**src/rtl/vga_timing_core_if.sv**
```systemverilog
// vga_timing_core_if
//   Bundles the run-control inputs and the timing outputs of vga_timing_core.
//   master : the timing core (drives the timing outputs, receives en/speed)
//   slave  : the consumer (drives en/speed, receives the timing outputs)
//
//   en          run enable for the timing path
//   speed       game-tick rate select (period = TICK_DIV >> speed)
//   pix_ce      pixel clock-enable pulse
//   hcount      current pixel column
//   vcount      current line
//   hs, vs      horizontal / vertical sync
//   de          active-video flag
//   line_start  one-cycle pulse when column 0 is first presented
//   frame_start one-cycle pulse when (0,0) is first presented
//   game_tick   one-cycle game-tick pulse
//   tick_toggle square wave, inverts on every game_tick
interface vga_timing_core_if #(
  parameter int CW = 10
);
  logic          en;
  logic [1:0]    speed;
  logic          pix_ce;
  logic [CW-1:0] hcount;
  logic [CW-1:0] vcount;
  logic          hs;
  logic          vs;
  logic          de;
  logic          line_start;
  logic          frame_start;
  logic          game_tick;
  logic          tick_toggle;

  modport master (
    input  en, speed,
    output pix_ce, hcount, vcount, hs, vs, de,
           line_start, frame_start, game_tick, tick_toggle
  );

  modport slave (
    output en, speed,
    input  pix_ce, hcount, vcount, hs, vs, de,
           line_start, frame_start, game_tick, tick_toggle
  );
endinterface

```
**src/rtl/vga_timing_core.sv**
```systemverilog
// vga_timing_core
//   Parametrised VGA timing and game-tick generator running entirely on
//   clk_in. A pixel clock-enable replaces any derived pixel clock; position,
//   sync, data-enable and start pulses advance only on enabled cycles. A
//   separate counter produces a game tick whose period is selectable at run
//   time.
//
// Ports
//   clk_in  system clock
//   reset   asynchronous, active-high
//   bus     vga_timing_core_if.master (en, speed in; timing outputs out)
//
// All outputs are registered.
module vga_timing_core #(
  parameter int PIX_DIV  = 2,
  parameter int H_ACTIVE = 640,
  parameter int H_FP     = 16,
  parameter int H_SYNC   = 96,
  parameter int H_BP     = 48,
  parameter int V_ACTIVE = 480,
  parameter int V_FP     = 10,
  parameter int V_SYNC   = 2,
  parameter int V_BP     = 33,
  parameter bit HS_POL   = 1'b0,
  parameter bit VS_POL   = 1'b0,
  parameter int CW       = 10,
  parameter int TICK_DIV = 300000,
  parameter int TICK_W   = 20
) (
  input  logic               clk_in,
  input  logic               reset,
  vga_timing_core_if.master  bus
);

  localparam int H_TOTAL = H_ACTIVE + H_FP + H_SYNC + H_BP;
  localparam int V_TOTAL = V_ACTIVE + V_FP + V_SYNC + V_BP;
  localparam int DW      = (PIX_DIV > 1) ? $clog2(PIX_DIV) : 1;
  // Decode compares use one extra bit so a sync end equal to 2^CW still works.
  localparam int XW      = CW + 1;

  localparam logic [DW-1:0] DIV_LAST = DW'(PIX_DIV - 1);
  localparam logic [CW-1:0] H_LAST   = CW'(H_TOTAL - 1);
  localparam logic [CW-1:0] V_LAST   = CW'(V_TOTAL - 1);
  localparam logic [XW-1:0] H_ACT_X  = XW'(H_ACTIVE);
  localparam logic [XW-1:0] HS_BEG_X = XW'(H_ACTIVE + H_FP);
  localparam logic [XW-1:0] HS_END_X = XW'(H_ACTIVE + H_FP + H_SYNC);
  localparam logic [XW-1:0] V_ACT_X  = XW'(V_ACTIVE);
  localparam logic [XW-1:0] VS_BEG_X = XW'(V_ACTIVE + V_FP);
  localparam logic [XW-1:0] VS_END_X = XW'(V_ACTIVE + V_FP + V_SYNC);
  localparam logic [TICK_W-1:0] TICK_BASE = TICK_W'(TICK_DIV);

  // Timing path state
  logic [DW-1:0] div_reg, div_next;
  logic          pix_ce_reg;
  logic [CW-1:0] hcount_reg, vcount_reg;
  logic [CW-1:0] h_next, v_next;
  logic [XW-1:0] h_ext, v_ext;
  logic          hs_reg, vs_reg, de_reg;
  logic          hs_next, vs_next, de_next;
  logic          line_start_reg, frame_start_reg;

  // Game tick state
  logic [TICK_W-1:0] tick_cnt_reg;
  logic [TICK_W-1:0] tick_period_next, tick_last_next;
  logic              game_tick_reg, tick_toggle_reg;

  // Next divider value, next raster position and its decode. Sync and
  // data-enable are decoded from the position being loaded, so they line up
  // with hcount/vcount with no extra skew.
  always_comb begin
    div_next = (div_reg == DIV_LAST) ? '0 : div_reg + 1'b1;
    h_next   = hcount_reg + 1'b1;
    v_next   = vcount_reg;
    if (hcount_reg == H_LAST) begin
      h_next = '0;
      v_next = (vcount_reg == V_LAST) ? '0 : vcount_reg + 1'b1;
    end
    h_ext   = {1'b0, h_next};
    v_ext   = {1'b0, v_next};
    de_next = (h_ext < H_ACT_X) && (v_ext < V_ACT_X);
    hs_next = ((h_ext >= HS_BEG_X) && (h_ext < HS_END_X)) ? HS_POL : ~HS_POL;
    vs_next = ((v_ext >= VS_BEG_X) && (v_ext < VS_END_X)) ? VS_POL : ~VS_POL;
  end

  // Timing path. Reset parks the raster on the last pixel of the last line so
  // the first advance lands on (0,0); dropping en returns to that same state.
  // pix_ce is raised in the cycle the divider sits at its last count, and the
  // raster advances on the edge that ends that cycle.
  always_ff @(posedge clk_in or posedge reset) begin
    if (reset) begin
      div_reg         <= '0;
      pix_ce_reg      <= 1'b0;
      hcount_reg      <= H_LAST;
      vcount_reg      <= V_LAST;
      hs_reg          <= ~HS_POL;
      vs_reg          <= ~VS_POL;
      de_reg          <= 1'b0;
      line_start_reg  <= 1'b0;
      frame_start_reg <= 1'b0;
    end else if (!bus.en) begin
      div_reg         <= '0;
      pix_ce_reg      <= 1'b0;
      hcount_reg      <= H_LAST;
      vcount_reg      <= V_LAST;
      hs_reg          <= ~HS_POL;
      vs_reg          <= ~VS_POL;
      de_reg          <= 1'b0;
      line_start_reg  <= 1'b0;
      frame_start_reg <= 1'b0;
    end else begin
      div_reg    <= div_next;
      pix_ce_reg <= (div_next == DIV_LAST);
      if (pix_ce_reg) begin
        hcount_reg      <= h_next;
        vcount_reg      <= v_next;
        hs_reg          <= hs_next;
        vs_reg          <= vs_next;
        de_reg          <= de_next;
        line_start_reg  <= (h_next == '0);
        frame_start_reg <= (h_next == '0) && (v_next == '0);
      end else begin
        line_start_reg  <= 1'b0;
        frame_start_reg <= 1'b0;
      end
    end
  end

  // Tick period for the current speed, never below one cycle.
  always_comb begin
    tick_period_next = TICK_BASE >> bus.speed;
    if (tick_period_next == '0) begin
      tick_period_next = TICK_W'(1);
    end
    tick_last_next = tick_period_next - 1'b1;
  end

  // Game tick. The >= compare makes a speed-up that leaves the counter past
  // the new terminal count tick on the next edge instead of running on to
  // wrap-around.
  always_ff @(posedge clk_in or posedge reset) begin
    if (reset) begin
      tick_cnt_reg    <= '0;
      game_tick_reg   <= 1'b0;
      tick_toggle_reg <= 1'b0;
    end else if (tick_cnt_reg >= tick_last_next) begin
      tick_cnt_reg    <= '0;
      game_tick_reg   <= 1'b1;
      tick_toggle_reg <= ~tick_toggle_reg;
    end else begin
      tick_cnt_reg    <= tick_cnt_reg + 1'b1;
      game_tick_reg   <= 1'b0;
    end
  end

  assign bus.pix_ce      = pix_ce_reg;
  assign bus.hcount      = hcount_reg;
  assign bus.vcount      = vcount_reg;
  assign bus.hs          = hs_reg;
  assign bus.vs          = vs_reg;
  assign bus.de          = de_reg;
  assign bus.line_start  = line_start_reg;
  assign bus.frame_start = frame_start_reg;
  assign bus.game_tick   = game_tick_reg;
  assign bus.tick_toggle = tick_toggle_reg;

endmodule

```
**src/flat_wrapper.sv**
```systemverilog
// flat-port wrapper written by rule: the top's interface ports become plain ports
module vga_timing_core_flat 
#(
  parameter int PIX_DIV  = 2,
  parameter int H_ACTIVE = 640,
  parameter int H_FP     = 16,
  parameter int H_SYNC   = 96,
  parameter int H_BP     = 48,
  parameter int V_ACTIVE = 480,
  parameter int V_FP     = 10,
  parameter int V_SYNC   = 2,
  parameter int V_BP     = 33,
  parameter bit HS_POL   = 1'b0,
  parameter bit VS_POL   = 1'b0,
  parameter int CW       = 10,
  parameter int TICK_DIV = 300000,
  parameter int TICK_W   = 20
)
  (clk_in, reset, bus_en, bus_speed, bus_pix_ce, bus_hcount, bus_vcount, bus_hs, bus_vs, bus_de, bus_line_start, bus_frame_start, bus_game_tick, bus_tick_toggle);
  vga_timing_core_if #(.CW(CW)) bus_i ();
  input  logic clk_in;
  input  logic reset;
  input wire logic [$bits(bus_i.en)-1:0] bus_en;
  input wire logic [$bits(bus_i.speed)-1:0] bus_speed;
  output wire logic [$bits(bus_i.pix_ce)-1:0] bus_pix_ce;
  output wire logic [$bits(bus_i.hcount)-1:0] bus_hcount;
  output wire logic [$bits(bus_i.vcount)-1:0] bus_vcount;
  output wire logic [$bits(bus_i.hs)-1:0] bus_hs;
  output wire logic [$bits(bus_i.vs)-1:0] bus_vs;
  output wire logic [$bits(bus_i.de)-1:0] bus_de;
  output wire logic [$bits(bus_i.line_start)-1:0] bus_line_start;
  output wire logic [$bits(bus_i.frame_start)-1:0] bus_frame_start;
  output wire logic [$bits(bus_i.game_tick)-1:0] bus_game_tick;
  output wire logic [$bits(bus_i.tick_toggle)-1:0] bus_tick_toggle;
  assign bus_i.en = bus_en;
  assign bus_i.speed = bus_speed;
  assign bus_pix_ce = bus_i.pix_ce;
  assign bus_hcount = bus_i.hcount;
  assign bus_vcount = bus_i.vcount;
  assign bus_hs = bus_i.hs;
  assign bus_vs = bus_i.vs;
  assign bus_de = bus_i.de;
  assign bus_line_start = bus_i.line_start;
  assign bus_frame_start = bus_i.frame_start;
  assign bus_game_tick = bus_i.game_tick;
  assign bus_tick_toggle = bus_i.tick_toggle;
  vga_timing_core #(.PIX_DIV(PIX_DIV), .H_ACTIVE(H_ACTIVE), .H_FP(H_FP), .H_SYNC(H_SYNC), .H_BP(H_BP), .V_ACTIVE(V_ACTIVE), .V_FP(V_FP), .V_SYNC(V_SYNC), .V_BP(V_BP), .HS_POL(HS_POL), .VS_POL(VS_POL), .CW(CW), .TICK_DIV(TICK_DIV), .TICK_W(TICK_W)) u_core (.clk_in(clk_in), .reset(reset), .bus(bus_i));
endmodule
```
**config.mk**
```make
export PLATFORM = ihp-sg13g2
export DESIGN_NAME = vga_timing_core_flat
export DESIGN_NICKNAME = d
export VERILOG_FILES = /design/src/rtl/vga_timing_core_if.sv /design/src/rtl/vga_timing_core.sv /design/src/flat_wrapper.sv
export SDC_FILE = /design/constraint.sdc
export NUM_CORES = 1
export LEC_CHECK = 0
export BUFFER_PORTS_ARGS = -buffer_cell sg13g2_buf_2
export CAP_MARGIN = 15
export CORE_MARGIN = 20
export CORE_UTILIZATION = 55
export CTS_BUF_LIST = sg13g2_buf_8
export DETAILED_ROUTE_END_ITERATION = 10
export PLACE_DENSITY = 0.77
export RECOVER_POWER = 50
export REMOVE_ABC_BUFFERS = 1
export SLEW_MARGIN = 20
export SYNTH_ARGS = -nofsm -noshare
export SYNTH_HDL_FRONTEND = slang
export SYNTH_SLANG_ARGS = --single-unit
export TNS_END_PERCENT = 30
```
**constraint.sdc**
```tcl
create_clock -name clk_in -period 3.1 [get_ports clk_in]
set_clock_uncertainty 0.1 [all_clocks]
set_input_delay 0.93 -clock clk_in [delete_from_list [all_inputs] [get_ports clk_in]]
set_output_delay 0.93 -clock clk_in [all_outputs]
set_load 0.05 [all_outputs]
```
==> qor.txt, run 1 <==
status: completed
drt total wl: 8480 microns
Hold Fails Final Rpt: 0
RSZ-0062 raised after global routing: no
final instance area: 5530 sq um
mean post-synth cell area: 15.0 sq um
leak pwr: 216 nW
CTS Sinks: 47
Pins Over Slew Limit: 0
pwr dens: 299 nW/um^2
vias in the first global route: 2,411
Final ANT Viol Nets: 0
Post-Synthesis Cell Area: 5040 sq um
dpl hpwl: 6460 microns
num rows: 24
Setup Crit Path Kind: in -> reg
Tmin final: 2.50 ns
share of layout cells above drive strength 1: 7.51%
xor/xnor share of the synthesized area: 9.22%
slew margin rel.: 76.9%
Die Width: 136 microns
post-synthesis cell count: 336
fmax: 399 MHz
CP max FO: 8
clock latency on the worst-skew pair: 0.17 ns
max cap viols: 0
CP max stage cell: a221oi_1
post-synthesis mux area share: 0.720%
Tcrit/Tclk final: 80.8%
CTS root buf: buf_8
Setup Viol. Count Final: 0
largest family of logic cells by synthesized area: simple AND/OR/NAND/NOR gates
cts hold-fix bufs: 0
Port Buf Inserts: 32
Worst-Margin Slew: 0.579 ns
DR vias: 2,371
first-pass iteration count of the detailed router: 4
CP cell instances: buf_2, buf_1, buf_1, a21oi_1, o21ai_1, nand2_1, a21oi_1, a21oi_1, a221oi_1, buf_1, nor2_1
CP top delay family: compound AO/OA/AOI/OAI gates
Crit path largest cell delay: 0.47 ns
synth warn: 1
register area share after synthesis: 45.7%
GRT Util Overall: 6.70%
post-CTS sizing: 0
Synth Register Bits: 47
CTS Buffer Depth: 2
H-tree depth: 3
Placement Cell Area: 5350 sq um
# Taps: 0
Via density: 6.14
Setup WS pre-CTS: 0.437 ns
Worst Path Arrival: 2.45 ns
largest net degree at the start of global routing: 9
total power: 1.65 mW
pins over their fanout limit: 0
initial antenna violation count: 0
CP bufs+invs: 4
ant diodes: 0
post-synthesis compound-gate area fraction: 11.2%
post-synth cell types: 29
Critical Path RT: 3.05 ns
grt ovf: 0
Hold WC Path Type: reg -> reg
first-pass GRT wire length: 14,100 microns
Top Ports: 33
hold_ws: 0.195 ns
CP endpoint kind: register
Core ar.: 8670 sq um
slack of the critical path: 0.596 ns
wire per inst: 22.0 microns
cts bufs inserted: 9
Setup Fix Bufs, Post-CTS: 0
Layout area overhead: 9.83%
CTS tree: done
Die H: 136 microns
initial drt markers: 153
Simple-Gate Fraction of Synth Area: 27.9%
Worst IR Drop VDD: 2150 uV
total negative setup slack: 0 ns
DRC: 0
clock transition at the registers of the reported paths: 0.03 ns
GP Congestion: 0.493
number of flip-flops in the largest register: 19
Die Area: 18,400 sq um
Nets: 392
Initial Utilization: 58.1%
CP Launch Type: primary input
cell usage after synthesis:
| master | instances | area share, % |
|---|---|---|
| nor4_2 | 1 | 0.43 |
| and3_1 | 5 | 1.3 |
| nand3b_1 | 3 | 0.76 |
| a22oi_1 | 3 | 0.65 |
| and2_1 | 14 | 2.5 |
| a221oi_1 | 2 | 0.58 |
| buf_8 | 2 | 0.94 |
| or4_1 | 2 | 0.58 |
| dfrbpq_1 | 47 | 46 |
| and4_1 | 4 | 1.2 |
| xor2_1 | 16 | 4.6 |
| inv_1 | 23 | 2.5 |
| nor2_1 | 51 | 7.3 |
| or2_1 | 3 | 0.54 |
| a21o_1 | 3 | 0.76 |
| nand2_1 | 27 | 3.9 |
| nand3_1 | 14 | 2.5 |
| xnor2_1 | 16 | 4.6 |
| nand4_1 | 10 | 2.2 |
| buf_2 | 3 | 0.54 |
| nor3_1 | 9 | 1.6 |
| buf_1 | 9 | 1.3 |
| mux2_1 | 2 | 0.72 |
| a21oi_1 | 32 | 5.8 |
| nor4_1 | 5 | 1.1 |
| or3_1 | 1 | 0.25 |
| nand2b_1 | 8 | 1.4 |
| nor2b_1 | 2 | 0.36 |
| o21ai_1 | 19 | 3.4 |
placed cells by master (no fill, tap or decap), types with 14 or more instances in the layout:
cell | netlist | final
and2_1 | 14 | 14
nand3_1 | 14 | 14
o21ai_1 | 19 | 19
dfrbpq_1 | 47 | 47
xnor2_1 | 16 | 16
nand2_1 | 27 | 27
inv_1 | 23 | 24
buf_2 | 3 | 20
a21oi_1 | 32 | 32
nor2_1 | 51 | 51
buf_1 | 9 | 34
xor2_1 | 16 | 16
cell type report:
cell class	instances	area (sq um)
Fill cell	479	3130
Multi-Input combinational cell	252	2460
Sequential cell	47	2300
Timing Repair Buffer	54	428
Clock buffer	9	212
Inverter	23	125
Clock inverter	1	5.44
per-layer routing:
| layer | wire length [microns] | vias up | track usage (%) |
|---|---|---|---|
| Metal5 | 12 | - | 0 |
| Metal4 | 243 | 2 | 0 |
| Metal3 | 3530 | 54 | 9.97 |
| Metal2 | 4690 | 1036 | 17.8 |
| Metal1 | - | 1279 | - |
metrics by stage:
stage / instances / utilization [%]
floorplan: 322 / -
global placement: 376 / 61.7
detailed placement: 376 / 61.7
CTS: 386 / 64.2
global route: 386 / 63.8
finish: 386 / 63.8
path summary, 6_finish.rpt:
| path | start | endpoint | slack [ns] | cells after the start |
|---|---|---|---|---|
| setup reg to reg | u_core.bus.hcount[2]$_DFFE_PP1P_ | u_core.bus.de$_DFFE_PP0P_ | 1.05 | 8 |
| max in group asynchronous | reset | u_core.bus.line_start$_DFF_PP0_ | 1.34 | 5 |
| setup / recovery | bus_speed[1] | u_core.tick_cnt_reg[17]$_DFF_PP0_ | 0.60 | 11 |
| hold / removal | u_core.bus.tick_toggle$_DFFE_PP0P_ | u_core.bus.tick_toggle$_DFFE_PP0P_ | 0.19 | 1 |
| hold reg to reg | u_core.bus.tick_toggle$_DFFE_PP0P_ | u_core.bus.tick_toggle$_DFFE_PP0P_ | 0.19 | 1 |
| min in group asynchronous | reset | u_core.bus.frame_start$_DFF_PP0_ | 0.90 | 2 |
logic make-up (layout without fill, tap and decap cells):
| family | count (synthesis) | in the layout |
|---|---|---|
| multiplexers | 2 | 2 |
| AND/OR/NAND/NOR | 159 | 159 |
| XOR/XNOR | 32 | 32 |
| buffers and inverters | 37 | 87 |
| flip-flops | 47 | 47 |
| AO/OA/AOI/OAI | 59 | 59 |
power by group:
group,internal (mW),switching [mW]
combinational,0.114,0.184
sequential,0.935,0.0654
clock,0.214,0.139
Note: power is estimated with default switching activity, not from simulation.
==> run 2: changes to the inputs <==
Settings changed: ABC_AREA set to 1, PLACE_DENSITY 0.77 to 0.78.
Clock period 3.1 ns to 2.4 ns, I/O delays scaled along.
==> run 2 against run 1 <==
Net effect:
- largest cell class is now registers
- non-clock buffer count shrank 9
- first-iteration DRC count decreased by 32%
- critical path depth increased by 11
- design area shrank 4.2%
- highest routed layer is now Metal4
- worst hold slack worse by 0.0054 ns
- synthesized cell count up 3.0%
- routed wire length shrank 3.1%
- register-to-register slack lost 0.59 ns
==> qor.txt, run 2 <==
status: completed
initial antenna violation count: 0
Die H: 133 microns
Setup Crit Path Kind: in -> reg
Worst-Margin Slew: 0.249 ns
vias in the first global route: 2,328
Top Ports: 33
Critical Path RT: 2.34 ns
Pins Over Slew Limit: 0
highest-count cells in the layout ignoring fill and taps: 65 x nand2_1, 64 x inv_1, 47 x dfrbpq_1
Flop pwr share: 59.3%
DRC: 0
fmax: 463 MHz
Tcrit/Tclk final: 90.1%
Final ANT Viol Nets: 0
FF-to-FF End: u_core.bus.de$_DFFE_PP0P_
post-CTS sizing: 0
GP Congestion: 0.494
HP Start: u_core.bus.hcount[9]$_DFFE_PP1P_
Initial Utilization: 59.2%
post-synth top area share: 48.3%
number of flip-flops in the largest register: 19
end point of the critical path: u_core.tick_cnt_reg[1]$_DFF_PP0_
final std cells w/o fill: 397
post-placement cell count: 387
Setup Viol. Count Final: 0
Synth Register Bits: 47
CTS tree: done
Post-synth top cells: 65 x nand2_1, 63 x inv_1, 47 x dfrbpq_1
Cell Int Power: 1.59 mW
post-synthesis cell count: 346
Clock power frac: 22.2%
drt total wl: 8210 microns
cts bufs inserted: 9
pins over their fanout limit: 0
Hold Fails Final Rpt: 0
CP max FO: 8
Sw Ratio: 24.3%
Layout area overhead: 11.1%
leak pwr: 192 nW
post-synth cell types: 27
first-pass GRT wire length: 13,500 microns
largest area contributor in the netlist: dfrbpq_1
max cap viols: 0
top-count cell post-synth: nand2_1
Worst IR Drop VDD: 2760 uV
grt ovf: 0
cts hold-fix bufs: 0
commonest non-fill, non-tap cell in the layout: nand2_1
worst r2r src: u_core.bus.hcount[1]$_DFFE_PP1P_
first-pass iteration count of the detailed router: 4
Die Area: 17,700 sq um
total negative setup slack: 0 ns
DR vias: 2,315
GRT Util Overall: 6.66%
fillers: 436
Tmin final: 2.16 ns
H-tree depth: 3
Critical Path Start: bus_speed[0]
num rows: 23
R2R Setup Slk: 0.46 ns
wire per inst: 20.7 microns
CTS Buffer Depth: 2
Worst Path Arrival: 2.10 ns
synth warn: 1
clock transition at the registers of the reported paths: 0.03 ns
share of power burned in combinational logic: 18.5%
dpl hpwl: 6510 microns
Port Buf Inserts: 32
Worst R2R Path Depth: 14
CP endpoint kind: register
share of layout cells above drive strength 1: 11.6%
RSZ-0062 raised after global routing: no
Hold WC Path Type: reg -> reg
pwr dens: 396 nW/um^2
CTS root buf: buf_8
register area: 2300 sq um
# Taps: 0
Die Width: 133 microns
Post-Synthesis Cell Area: 4770 sq um
mean post-synth cell area: 13.8 sq um
largest net degree at the start of global routing: 9
Top FF cell, synth: dfrbpq_1
CTS Sinks: 47
ant diodes: 0
slew margin rel.: 90.1%
Via density: 5.83
register area share after synthesis: 48.3%
Multi-input gate area: 2040 sq um
clock latency on the worst-skew pair: 0.17 ns
main area contributors after synthesis: dfrbpq_1 48%, nand2_1 9.9%, inv_1 7.2%
Setup Fix Bufs, Post-CTS: 0
CP Launch Type: primary input
Core ar.: 8050 sq um
Nets: 403
initial drt markers: 104
net switching power: 0.510 mW
## run 2: cell count changes after synthesis, sizes merged, moves of 8 or more
cell / delta
nand2: +47
buf: -10
and2: -13
a21oi: -22
inv: +46
xor2: -16
nor2: -8
nor3: +21
xnor2: -11
## run 2: final cells by class
type                       instances  area share, %
clock buffer                       9           4.01
multi-input combinational        226           38.4
sequential                        47           43.4
clock inverter                     1          0.103
timing repair buffer              45           6.47
inverter                          69           7.57
## run 2: cells by family (layout without fill, tap and decap cells)
kind of cell,after synthesis,count (layout),share of synthesized area (%)
buffers and inverters,73,124,9.09
and+or+nand+nor,174,174,31.6
AOI/OAI and AO/OA,47,47,9.58
DFF,47,47,48.3
xor gates and xnor gates,5,5,1.52
## run 2: layer usage
metal	track usage [%]	vias to the layer above	routed length, microns
Metal1	-	1246	-
Metal2	17.3	1002	4460
Metal3	10.1	67	3410
Metal4	0.0800	0	336
Metal5	0	-	0
## run 2: power groups by stage
stage | combinational, mW | clock, mW | sequential, mW
floorplan | 0.266 | 0 | 1.27
CTS | 0.394 | 0.479 | 1.24
detailed placement | 0.390 | 0 | 1.25
global placement | 0.384 | 0 | 1.25
global route | 0.434 | 0.505 | 1.25
finish | 0.388 | 0.466 | 1.24
## run 2: worst min path at each step
stage               depth (start not counted)                          endpoint
CTS                                         2  u_core.bus.hcount[9]$_DFFE_PP1P_
floorplan                                   1  u_core.tick_cnt_reg[0]$_DFF_PP0_
detailed placement                          2  u_core.bus.hcount[9]$_DFFE_PP1P_
global route                                2  u_core.bus.hcount[9]$_DFFE_PP1P_
global placement                            1  u_core.tick_cnt_reg[0]$_DFF_PP0_
finish                                      2  u_core.bus.hcount[9]$_DFFE_PP1P_
## run 2: metrics by stage
stage / area (sq um) / utilization [%] / hold WS (ns) / total power [mW] / setup slack (ns)
5_1_grt: 5300 / 65.8 / 0.213 / 2.19 / 0.0352
2_1_floorplan: 4740 / - / 0.159 / 1.54 / 0.258
4_1_cts: 5340 / 66.3 / 0.194 / 2.12 / 0.250
3_3_place_gp: 5130 / 63.6 / 0.170 / 1.63 / 0.0934
3_5_place_dp: 5130 / 63.6 / 0.185 / 1.64 / 0.0658
6_report: 5300 / 65.8 / 0.189 / 2.10 / 0.239
## run 2: critical path, cell delays in order
cell and delay [ns]:
buf_2 0.08, inv_1 0.04, nand2_1 0.06, inv_1 0.09
a21oi_1 0.08, nor2_1 0.04, nand2_1 0.03, nand2_1 0.04
nand2_1 0.03, nand2_1 0.06, nand2_1 0.04, nand2_1 0.04
nand2_1 0.04, nand2_1 0.05, nand2_1 0.04, nand2_1 0.05
nand2_1 0.04, nand2_1 0.05, nand2_1 0.05, nand2_1 0.16
buf_1 0.18, nor3_1 0.11
==> run 3: changes to the inputs <==
Settings changed: PLACE_DENSITY 0.78 to 0.82.
==> run 3 against run 2 <==
Net effect:
- sequential cell count stayed put
- fmax is 3.1% lower
- global-route usage is 0.081 points higher
- register-to-register slack hardly changed
- die area stayed put
- design area is 0.21% higher
- combinational power hardly changed
- count of clock-buffer cells in the layout stayed put
- sequential share of layout area is 0.089 points lower
- critical path type unchanged
==> qor.txt, run 3 (synthesized netlist as in run 2, its figures left out) <==
status: completed
Hold Path Depth: 1
CP cell instances: buf_2, inv_1, nand2_1, inv_1, a21oi_1, nor2_1, nand2_1, nand2_1, nand2_1, nand2_1, nand2_1, nand2_1, nand2_1, nand2_1, nand2_1, nand2_1, nand2_1, nand2_1, nand2_1, nand2_1, buf_1, nor3_1
Crit path largest cell delay: 0.17 ns
commonest non-fill, non-tap cell in the layout: nand2_1
Worst IR Drop VDD: 2360 uV
leak pwr: 191 nW
worst r2r src: u_core.bus.hcount[1]$_DFFE_PP1P_
most used cell, CP: nand2_1
Initial Utilization: 59.2%
Worst R2R Path Depth: 14
slew margin rel.: 89.9%
initial antenna violation count: 0
fmax: 448 MHz
CTS root buf: buf_8
Die H: 133 microns
Cell Int Power: 1.59 mW
Setup WS pre-CTS: 0.0124 ns
total negative setup slack: 0 ns
net switching power: 0.502 mW
initial drt markers: 120
CP endpoint kind: register
Layout area overhead: 11.3%
Worst Path Arrival: 2.18 ns
Critical Path RT: 2.35 ns
CP max stage cell: buf_1
clock transition at the registers of the reported paths: 0.03 ns
Worst-Margin Slew: 0.253 ns
Hold Fails Final Rpt: 0
first-pass iteration count of the detailed router: 4
Flop pwr share: 59.5%
# Taps: 0
Setup Viol. Count Final: 0
cts bufs inserted: 9
Die Width: 133 microns
Tcrit/Tclk final: 93.0%
dpl hpwl: 6570 microns
clock latency on the worst-skew pair: 0.17 ns
R2R Setup Slk: 0.46 ns
CTS Sinks: 47
DR vias: 2,285
Nets: 403
Worst Hold End: u_core.tick_cnt_reg[0]$_DFF_PP0_
share of layout cells above drive strength 1: 12.8%
RSZ-0062 raised after global routing: no
pwr dens: 394 nW/um^2
Hold WC Path Type: reg -> reg
vias in the first global route: 2,362
pins over their fanout limit: 0
GRT Util Overall: 6.74%
HP Start: u_core.tick_cnt_reg[0]$_DFF_PP0_
Final ANT Viol Nets: 0
Die Area: 17,700 sq um
Sw Ratio: 24.0%
GP Congestion: 0.500
Clock power frac: 22.0%
num rows: 23
Tmin final: 2.23 ns
Util after Layout: 65.9%
H-tree depth: 3
Pins Over Slew Limit: 0
grt ovf: 0
CTS Buffer Depth: 2
first-pass GRT wire length: 13,500 microns
Via density: 5.76
number of flip-flops in the largest register: 19
CP max FO: 8
Top Ports: 33
CP Launch Type: primary input
largest net degree at the start of global routing: 9
Core ar.: 8050 sq um
Port Buf Inserts: 32
share of power burned in combinational logic: 18.5%
CTS tree: done
Setup Crit Path Kind: in -> reg
Setup Fix Bufs, Post-CTS: 0
max cap viols: 0
highest-count cells in the layout ignoring fill and taps: 65 x nand2_1, 64 x inv_1, 47 x dfrbpq_1
ant diodes: 0
slack of the critical path: 0.169 ns
drt total wl: 8160 microns
DRC: 0
wire per inst: 20.6 microns
FF-to-FF End: u_core.bus.de$_DFFE_PP0P_
## run 3: cell types whose count changed in the layout (fill, tap and decap cells not counted)
cell    delta
nor2_2     +1
buf_2      +4
nor2_1     -1
buf_1      -4
## run 3: cell type report
class	count	area, sq um
clock buffer	9	212
clock inverter	1	5.44
fill	438	2740
inverter	69	401
multi-input combinational	226	2040
sequential	47	2300
timing repair buffer	45	350
## run 3: power by group through the flow
stage               registers [mW]  clock network [mW]  logic [mW]
global route                  1.25               0.496       0.434
CTS                           1.24               0.470       0.392
floorplan                     1.27                   0       0.266
global placement              1.25                   0       0.381
finish                        1.24               0.461       0.388
detailed placement            1.25                   0       0.390
## run 3: what timing repair did
item | 4_1_cts | 5_1_grt
setup endpoints to repair | 0 | 5
endpoints found under the hold margin | 0 | 0
gates resized for setup | 0 | 1
hold buffers | 0 | 0
## run 3: layer usage
metal	share of wire [%]	vias up	GRT usage (%)	wire length, microns
Metal4	1.2	0	0	102
Metal5	0	-	0	0
Metal1	-	1251	-	-
Metal2	56	1006	17.1	4550
Metal3	43	28	10.6	3510
## run 3: stage by stage
step                instance area (sq um)  std cells  hold slack, ns  power (mW)
floorplan                            4740        342           0.159        1.54
global route                         5310        397           0.206        2.18
global placement                     5130        387           0.173        1.63
finish                               5310        397           0.184        2.09
detailed placement                   5130        387           0.180        1.64
CTS                                  5340        397           0.189        2.11
## run 3: how the worst max path moves through the flow
stage	slack (ns)	cells after the start	startpoint	endpoint
CTS	0.20	18	bus_speed[0]	u_core.tick_cnt_reg[5]$_DFF_PP0_
global placement	0.12	18	bus_speed[1]	u_core.tick_cnt_reg[4]$_DFF_PP0_
global route	0.02	22	bus_speed[0]	u_core.tick_cnt_reg[6]$_DFF_PP0_
finish	0.17	22	bus_speed[0]	u_core.tick_cnt_reg[3]$_DFF_PP0_
detailed placement	0.01	18	bus_speed[0]	u_core.tick_cnt_reg[5]$_DFF_PP0_
floorplan	0.26	20	bus_speed[0]	u_core.tick_cnt_reg[10]$_DFF_PP0_
## run 3: critical path: cells and delay by family
kind | cells | cell delay (ns)
AO/OA/AOI/OAI | 1 | 0.06
buffers and inverters | 4 | 0.44
AND/OR/NAND/NOR | 17 | 0.97
